## src/rtl/snn_stim_seq.sv

```systemverilog
// Stimulus sequencer for a small spiking network: plays STEP, BURST and RAND
// scenes on two spike inputs, separated by fixed idle gaps.
module snn_stim_seq #(
    parameter int CNT_W      = 16,
    parameter int GAP_CYCLES = 20
) (
    input  logic             clk,
    input  logic             rstn,
    input  logic             start,
    input  logic             abort,
    input  logic [CNT_W-1:0] step_len,
    input  logic [CNT_W-1:0] step_delay,
    input  logic [CNT_W-1:0] burst_len,
    input  logic [CNT_W-1:0] burst_period,
    input  logic [CNT_W-1:0] burst_on,
    input  logic [CNT_W-1:0] rand_len,
    input  logic [31:0]      rand_seed,
    input  logic [15:0]      thr0,
    input  logic [15:0]      thr1,
    output logic             in0_spike,
    output logic             in1_spike,
    output logic [2:0]       scene,
    output logic [CNT_W-1:0] scene_cycle,
    output logic             busy,
    output logic             done
);

    typedef enum logic [2:0] {
        S_IDLE  = 3'd0,
        S_STEP  = 3'd1,
        S_GAP   = 3'd2,
        S_BURST = 3'd3,
        S_RAND  = 3'd4
    } scene_e;

    typedef struct packed {
        logic [CNT_W-1:0] step_len;
        logic [CNT_W-1:0] step_delay;
        logic [CNT_W-1:0] burst_len;
        logic [CNT_W-1:0] burst_period;
        logic [CNT_W-1:0] burst_on;
        logic [CNT_W-1:0] rand_len;
        logic [31:0]      rand_seed;
        logic [15:0]      thr0;
        logic [15:0]      thr1;
    } cfg_t;

    localparam logic [CNT_W-1:0] CNT_ONE  = CNT_W'(1);
    localparam logic [CNT_W-1:0] GAP_LAST = CNT_W'(GAP_CYCLES - 1);

    scene_e           r_scene, r_last;
    scene_e           w_scene_nx;
    cfg_t             r_cfg;
    cfg_t             w_cfg_in, w_cfg;
    logic [CNT_W-1:0] r_cnt, w_cnt_nx, w_cur_len;
    logic [CNT_W-1:0] r_phase, w_phase_nx, r_half, w_half_nx;
    logic [CNT_W-1:0] w_p, w_h_raw, w_h;
    logic [31:0]      r_lcg, w_lcg_nx, w_lcg_src, w_a, w_b;
    logic             r_in0, r_in1, r_busy, r_done;
    logic             w_in0_nx, w_in1_nx, w_done_nx, w_start_ok, w_enter;

    assign w_cfg_in = '{step_len: step_len, step_delay: step_delay,
                        burst_len: burst_len, burst_period: burst_period,
                        burst_on: burst_on, rand_len: rand_len,
                        rand_seed: rand_seed, thr0: thr0, thr1: thr1};

    // While idle the live inputs decide the first scene; afterwards only the latched copy counts.
    assign w_cfg      = (r_scene == S_IDLE) ? w_cfg_in : r_cfg;
    assign w_start_ok = (r_scene == S_IDLE) && start && !abort;

    // First non-empty main scene strictly after 'after' (S_IDLE means from the top).
    function automatic scene_e next_main(input scene_e after, input cfg_t c);
        if (after == S_IDLE && c.step_len != '0)
            return S_STEP;
        if ((after == S_IDLE || after == S_STEP) && c.burst_len != '0)
            return S_BURST;
        if (after != S_RAND && c.rand_len != '0)
            return S_RAND;
        return S_IDLE;
    endfunction

    always_comb begin
        case (r_scene)
            S_STEP:  w_cur_len = r_cfg.step_len;
            S_BURST: w_cur_len = r_cfg.burst_len;
            S_RAND:  w_cur_len = r_cfg.rand_len;
            default: w_cur_len = CNT_ONE;
        endcase
    end

    // NOTE: every signal driven here gets a default first, so no path can infer a latch.
    always_comb begin
        w_scene_nx = r_scene;
        w_cnt_nx   = r_cnt + CNT_ONE;
        case (r_scene)
            S_IDLE: begin
                if (w_start_ok)
                    w_scene_nx = next_main(S_IDLE, w_cfg);
            end
            S_GAP: begin
                if (r_cnt == GAP_LAST)
                    w_scene_nx = next_main(r_last, w_cfg);
            end
            default: begin
                if (r_cnt == w_cur_len - CNT_ONE)
                    w_scene_nx = (GAP_CYCLES > 0) ? S_GAP : next_main(r_scene, w_cfg);
            end
        endcase
        if (abort && r_scene != S_IDLE)
            w_scene_nx = S_IDLE;

        w_enter = (w_scene_nx != r_scene);
        if (w_enter || w_scene_nx == S_IDLE)
            w_cnt_nx = '0;

        w_done_nx = (w_scene_nx == S_IDLE) &&
                    (w_start_ok || (r_scene != S_IDLE && !abort));
    end

    // Burst phase and half-period counters wrap instead of dividing.
    always_comb begin
        w_p        = (w_cfg.burst_period == '0) ? CNT_ONE : w_cfg.burst_period;
        w_h_raw    = w_p >> 1;
        w_h        = (w_h_raw == '0) ? CNT_ONE : w_h_raw;
        w_phase_nx = (w_enter || r_phase == w_p - CNT_ONE) ? '0 : r_phase + CNT_ONE;
        w_half_nx  = (w_enter || r_half == w_h - CNT_ONE) ? '0 : r_half + CNT_ONE;

        w_lcg_src = w_enter ? w_cfg.rand_seed : r_lcg;
        w_a       = 32'd1103515245 * w_lcg_src + 32'd12345;
        w_b       = 32'd1103515245 * w_a + 32'd6789;

        w_in0_nx = 1'b0;
        w_in1_nx = 1'b0;
        w_lcg_nx = r_lcg;
        case (w_scene_nx)
            S_STEP: w_in0_nx = (w_cnt_nx >= w_cfg.step_delay);
            S_BURST: begin
                w_in0_nx = (w_phase_nx < w_cfg.burst_on);
                w_in1_nx = (w_half_nx == '0);
            end
            S_RAND: begin
                w_in0_nx = (w_a[15:0] < w_cfg.thr0);
                w_in1_nx = (w_b[15:0] < w_cfg.thr1);
                w_lcg_nx = w_b;
            end
            default: ;
        endcase
    end

    // NOTE: reset is sampled on the clock edge only, matching the rest of the codebase.
    always_ff @(posedge clk) begin
        if (!rstn) begin
            r_scene <= S_IDLE;
            r_last  <= S_IDLE;
            r_cfg   <= '0;
            r_cnt   <= '0;
            r_phase <= '0;
            r_half  <= '0;
            r_lcg   <= '0;
            r_in0   <= 1'b0;
            r_in1   <= 1'b0;
            r_busy  <= 1'b0;
            r_done  <= 1'b0;
        end else begin
            // NOTE: state uses non-blocking assignments so all registers update from the same pre-edge values.
            r_scene <= w_scene_nx;
            r_cnt   <= w_cnt_nx;
            r_phase <= w_phase_nx;
            r_half  <= w_half_nx;
            r_lcg   <= w_lcg_nx;
            r_in0   <= w_in0_nx;
            r_in1   <= w_in1_nx;
            r_busy  <= (w_scene_nx != S_IDLE);
            r_done  <= w_done_nx;
            if (w_start_ok)
                r_cfg <= w_cfg_in;
            if (w_scene_nx inside {S_STEP, S_BURST, S_RAND})
                r_last <= w_scene_nx;
        end
    end

    assign scene       = r_scene;
    assign scene_cycle = r_cnt;
    assign in0_spike   = r_in0;
    assign in1_spike   = r_in1;
    assign busy        = r_busy;
    assign done        = r_done;

endmodule

```

## config.mk

```make
export PLATFORM = asap7
export DESIGN_NAME = snn_stim_seq
export DESIGN_NICKNAME = d
export VERILOG_FILES = /design/src/rtl/snn_stim_seq.sv
export SDC_FILE = /design/constraint.sdc
export NUM_CORES = 1
export LEC_CHECK = 0
export ABC_CLOCK_PERIOD_IN_PS = 4300
export BUFFER_PORTS_ARGS = -buffer_cell BUFx2_ASAP7_75t_R
export CORE_ASPECT_RATIO = 1.25
export CORE_UTILIZATION = 55
export CORNER = TC
export CTS_CLUSTER_SIZE = 20
export DETAILED_ROUTE_END_ITERATION = 7
export GPL_ROUTABILITY_DRIVEN = 0
export PLACE_DENSITY_LB_ADDON = 0.25
export SLEW_MARGIN = 20
export SYNTH_ARGS = -nofsm -noshare
export SYNTH_HDL_FRONTEND = slang
export SYNTH_SLANG_ARGS = --single-unit
```

## constraint.sdc

```tcl
# times in ps, capacitances in fF
create_clock -name clk -period 4300 [get_ports clk]
set_clock_uncertainty 10 [all_clocks]
set_input_delay 215 -clock clk [delete_from_list [all_inputs] [get_ports clk]]
set_output_delay 215 -clock clk [all_outputs]
set_load 0.5 [all_outputs]
```

==> impl_results.md, run 1 <==
- Most common cell in the synthesized netlist: NAND2x1
- Worst skew pair latency: approximately 84 ps
- DP Wirelength: 4.99 mm
- Core Rows: 95
- Port Buf Inserts: 170
- Fill cells: between 2000 and 3000
- Status: finished, final reports clean
- Seq/Total Area, Yosys: between 20% and 30%
- Highest net fanout along the worst path: 22
- Grt peak-use layer: M3
- Min-delay worst type: flop to flop
- Initial core utilization: 55.4%
- First-pass GRT wire length: ~10 mm
- CP Data Arrival Time: 2572 ps
- First DRT Iteration DRCs: around 550
- Setup CP Type: flop to flop
- Via count: ~22000
- Data required, critical path: roughly 4400 ps
- Largest net degree at the start of global routing: roughly 150
- Setup TNS Final: 0 ps
- Post-place setup slack: 1706 ps
- Slowest cell on the critical path: FAx1
- Clock buffer depth: 3
- FMAX: about 400 MHz
- Die area: between 600 and 700 um^2
- Area Overhead vs Synth: 4.54%
- R2r setup slk: between 1500 and 2000 ps
- Syn Inst Count: around 2400
- Proportion of layout cells with a drive suffix above 1: between 40 and 50%
- Sink Count: ~220
- CTS Buf Count: 15
- CP Launch Type: flop
- Die H: about 28 um
- Period minus WS final: 2503 ps
- Final setup fails: 0
- Actual slew at the worst max-slew pin: 246 ps
- Synth Register Bits: about 220
- Residual DRC: 0
- Cts hold-fix bufs: 0
- Dominant synthesized flop cell: DFFHQNx1
- Leading area contributor after synthesis: DFFHQNx1
- M2 GRT Util: a little over a quarter
- Post-CTS setup buffers: 0
- Ys Warns: 1
- RSZ-0062 raised after global routing: no
- Fin. Hold Viols: 0
- DRT Pass-1 Iters: 4
- Vias in the first global route: a little over 20000
- Gr usage total: 12.1%
- Ant. Diodes: 0
- Antenna Nets Post-Route: 0
- Critical path's most frequent cell: XNOR2x2
- Syn_area_per_cell: 0.123 um^2
- Max-slew headroom: 23.1%
- Max-slew violations: 0
- Netlist cell types: 51
- Synth cell count leaders: NAND2x1 (309), DFFHQNx1 (218), OA211x2 (186)
- Grt M3 use: between 20% and 30%
- Ys async rst share: 0%
- Core Region: between 500 and 600 um^2
- Die width: about 23 um
- H-tree Lvls: 1
- TritonCTS clock tree: done
- Mapped Area: a little under 300 um^2
- Setup WS post-layout: 1797 ps
- Crit path capture type: flop
- Ports: 187
- Total of max-cap violations: 0
- Tcrit/Tclk final: between 50% and 60%
- Post-CTS resize count: 0
- Largest stage delay, worst path: between 100 and 150 ps
- Synthesized Nets: between 2000 and 3000
- Drt via density: 8.27
- Total wire length: about 6.5 mm
- Synth area leaders: DFFHQNx1 (22%), XNOR2x2 (9.7%), NAND2x1 (9.3%)
- Register clock-pin slew on the reported worst setup and hold paths: 15 ps
- Clock root buffer: BUFx8
- Total global routing overflow: 0
- M4 usage: under 10%
- # nets final: ~2700
- Post-synth top area share: between 20% and 30%
- Avg WL per Cell: 2.47 um
## worst max-delay path: cells and delay by family, from the launching register on
family                   cells  cell delay (ps)
adder cells (fa/ha/maj)     10              734
flip-flops                   1              110
buffers and inverters        5              238
XOR/XNOR                    12              418
AND/OR/NAND/NOR             12              605
AO/OA/AOI/OAI               11              358
## cell families after synthesis
family,count (synthesis),share of synthesized area (%)
XOR/XNOR,234,12.9
adder cells (fa/ha/maj),107,6.42
AND/OR/NAND/NOR,877,27.6
buffers and inverters,310,6.40
AO/OA/AOI/OAI,627,24.9
flip-flops,218,21.8
## metrics by stage
step	instance area [um^2]	instances	util (%)	hold slack, ps
2_1_floorplan	291	2373	-	46.4
3_3_place_gp	299	2593	56.8	54.4
3_5_place_dp	299	2593	56.8	54.2
4_1_cts	304	2610	57.7	54.1
5_1_grt	305	2614	57.9	56.2
6_report	305	2614	57.9	52.6
## cells in the final DEF, fill, tap and decap left out, types with 12 or more instances in the layout
master / netlist / final
FAx1: 64 / 64
BUFx2: 131 / 171
AO32x1: 25 / 25
DFFHQNx1: 218 / 218
AND4x1: 41 / 41
AO21x1: 153 / 153
AOI21x1: 19 / 19
AOI22x1: 12 / 12
AO22x1: 15 / 15
BUFx16f: 0 / 14
AO221x1: 16 / 16
AND2x2: 117 / 117
MAJx2: 43 / 43
OAI21x1: 38 / 38
OA21x2: 95 / 95
NOR2x1: 85 / 85
OR5x1: 13 / 13
INVx1: 157 / 157
OR2x2: 48 / 48
OA22x2: 17 / 17
XOR2x2: 54 / 54
OA211x2: 186 / 186
NAND2x1: 309 / 309
AND5x1: 13 / 13
OR3x1: 84 / 84
XNOR2x2: 176 / 176
AND3x1: 116 / 116
OR4x1: 30 / 30
## layer usage
metal / up-vias / routed length (um)
M1: 8273 / -
M2: 12000 / 2230
M3: 1148 / 3450
M4: 172 / 546
M5: 4 / 228
M6: 0 / 7
M7: - / 0
## cell type report
type	instances	area (um^2)	share of cell area, %
timing repair buffer	184	14.2	4.66
tap	190	5.54	1.82
multi-input combinational	1845	209	68.7
clock inverter	2	0.700	0.230
inverter	160	7.09	2.33
clock buffer	15	4.37	1.44
sequential	218	63.6	20.9
## flip-flops by register name, indices dropped and copies added, names as in the netlist
| signal | cells |
|---|---|
| scene | 3 |
| r_lcg | 16 |
| r_phase | 16 |
| in0_spike | 1 |
| done | 1 |
| r_cfg | 144 |
| in1_spike | 1 |
| busy | 1 |
| scene_cycle | 16 |
| r_half | 16 |
| r_last | 3 |
## worst paths after layout
kind	to	start	depth (start not counted)
worst min register to register	r_lcg[15]	r_lcg[15]	1
worst max-delay path	in1_spike	scene[1]	50
worst min-delay path	r_lcg[15]	r_lcg[15]	1
worst max register to register	in1_spike	scene[1]	50
Power of run 1 is not shown: default switching activity piles up to over one toggle a cycle in this logic, so the estimate is an artifact.
==> run 2: changes to the inputs <==
--- a/config.mk
+++ b/config.mk
@@ -5,7 +5,8 @@
 export SDC_FILE = /design/constraint.sdc
 export NUM_CORES = 1
 export LEC_CHECK = 0
-export ABC_CLOCK_PERIOD_IN_PS = 4300
+export ABC_AREA = 1
+export ABC_CLOCK_PERIOD_IN_PS = 2210
 export BUFFER_PORTS_ARGS = -buffer_cell BUFx2_ASAP7_75t_R
 export CORE_ASPECT_RATIO = 1.25
 export CORE_UTILIZATION = 55
==> constraint.sdc (replaced) <==
# times in ps, capacitances in fF
create_clock -name clk -period 2210 [get_ports clk]
set_clock_uncertainty 10 [all_clocks]
set_input_delay 110.5 -clock clk [delete_from_list [all_inputs] [get_ports clk]]
set_output_delay 110.5 -clock clk [all_outputs]
set_load 0.5 [all_outputs]
==> impl_results.md, run 2 <==
- FMAX: roughly 470 MHz
- Die H: about 29 um
- Crit path capture type: flop
- Core Region: about 560 um^2
- Gr usage total: 12.3%
- Largest net degree at the start of global routing: 207
- Commonest non-fill, non-tap cell in the layout: INVx1
- Top reg by flops: r_cfg
- Final setup fails: 0
- Antenna Nets Post-Route: 0
- Mapped Area: between 300 and 400 um^2
- Data required, critical path: ~2300 ps
- Clock root buffer: BUFx8
- Syn Inst Count: 2688
- Core Rows: 98
- Ports: between 150 and 200
- Total wire length: 6.86 mm
- Actual slew at the worst max-slew pin: roughly 220 ps
- TritonCTS clock tree: done
- Total global routing overflow: 0
- Max-slew headroom: approximately a third
- Most common cell in the synthesized netlist: INVx1
- Seq/Total Area, Yosys: between 20% and 30%
- Synth Register Bits: between 200 and 250
- Hold Crit Start: thr0[11]
- Via count: approximately 22000
- First DRT Iteration DRCs: about 370
- Ant. Diodes: 0
- Ys Warns: 1
- Die area: approximately 670 um^2
- DRT Pass-1 Iters: 4
- Max reg flops: approximately 140
- First-pass GRT wire length: ~11 mm
- Reg-to-Reg Start: scene[2]
- Avg WL per Cell: 2.29 um
- H-tree Lvls: 1
- Util after Layout: between 50% and 60%
- Total of max-cap violations: 0
- Proportion of layout cells with a drive suffix above 1: about a third
- CP Launch Type: flop
- # nets final: between 3000 and 4000
- Period minus WS final: around 2100 ps
- DP Wirelength: roughly 5.6 mm
- Initial core utilization: a little under three fifths
- Die width: approximately 23 um
- Highest net fanout along the worst path: 12
- Slowest cell on the critical path: FAx1
- CP Data Arrival Time: about 2200 ps
- Sink Count: 218
- Residual DRC: 0
- CP startpoint: scene[2]
- Synth cell count leaders: INVx1 (372), NOR2x1 (303), NAND2x1 (246)
- Commonest non-fill, non-tap cells in the layout: INVx1 (369), NOR2x1 (303), NAND2x1 (246)
- Leading area contributor after synthesis: DFFHQNx1
- Min-delay worst type: input pin to flop
- Setup CP Type: flop to flop
- WHS: a little under 40 ps
- Register clock-pin slew on the reported worst setup and hold paths: between 15 and 20 ps
- Ys async rst share: 0%
- Largest stage delay, worst path: ~95 ps
- Netlist cell types: 45
- Fin. Hold Viols: 0
- Max-slew violations: 0
- Dominant synthesized flop cell: DFFHQNx1
- Vias in the first global route: approximately 21000
- Setup TNS Final: 0 ps
- Port Buf Inserts: between 150 and 200
- Status: finished, final reports clean
- Area Overhead vs Synth: 6.05%
- CTS Buf Count: 15
- Syn_area_per_cell: roughly 0.12 um^2
- Worst skew pair latency: between 80 and 90 ps
- Drt via density: roughly 7.4
- Synth area leaders: DFFHQNx1 (20%), XOR2x2 (9.2%), NOR2x1 (8.5%)
- Clock buffer depth: 3
- Synthesized Nets: a little under 3000
- Post-synth top area share: between 20% and 30%
- Tcrit/Tclk final: between 90% and 100%
==> run 2: area by class of cell <==
cell class / count / area, um^2
clock buffer: 19 / 4.84
clock inverter: 3 / 0.292
fill: 3034 / 232
inverter: 383 / 17.1
multi-input combinational: 1971 / 221
sequential: 218 / 63.6
tap: 196 / 5.72
timing repair buffer: 209 / 17.6
==> run 2: path summary, 6_finish.rpt <==
path	depth (start not counted)	endpoint	slack, ps
hold reg to reg	1	r_cfg[82]	43
hold / removal	3	r_cfg[27]	40
setup reg to reg	64	in1_spike	71
setup / recovery	64	in1_spike	71
==> run 2: worst max-delay path, delay by kind of cell, from the launching register on <==
family | cells | cell delay [ps]
DFF | 1 | 74
xor gates and xnor gates | 13 | 476
AOI/OAI and AO/OA | 11 | 267
adders and majority gates | 6 | 430
buffers and inverters | 8 | 228
and+or+nand+nor | 26 | 607
==> run 2: repair_timing <==
action	in CTS	in global routing
resized for setup	0	1
setup endpoints to repair	0	2
hold buffers	0	0
setup buffers	0	10
==> run 2: stage by stage <==
step / setup WS, ps / std cells / instance area (um^2)
finish: 70.5 / 2999 / 330
global route: -1.01 / 2999 / 330
CTS: 20.4 / 2985 / 327
detailed placement: 27.6 / 2963 / 322
global placement: -1.65 / 2961 / 322
floorplan: 206 / 2688 / 311
==> run 2: logic make-up after synthesis <==
| logic type | Yosys count | share of synthesized area (%) |
|---|---|---|
| buf+inv | 499 | 8.60 |
| fa+ha+maj | 81 | 4.91 |
| compound gates | 698 | 24.0 |
| simple gates | 976 | 30.9 |
| flops | 218 | 20.4 |
| xor+xnor | 216 | 11.2 |
==> run 2: routing by layer <==
layer	wire length [um]	vias up	track usage, %
M1	-	8808	-
M2	2290	12300	25.2
M3	3810	1017	28.6
M4	512	163	2.00
M5	249	4	2.98
M6	0	2	0
M7	3	-	0
Power of run 2 is left out for the same reason.
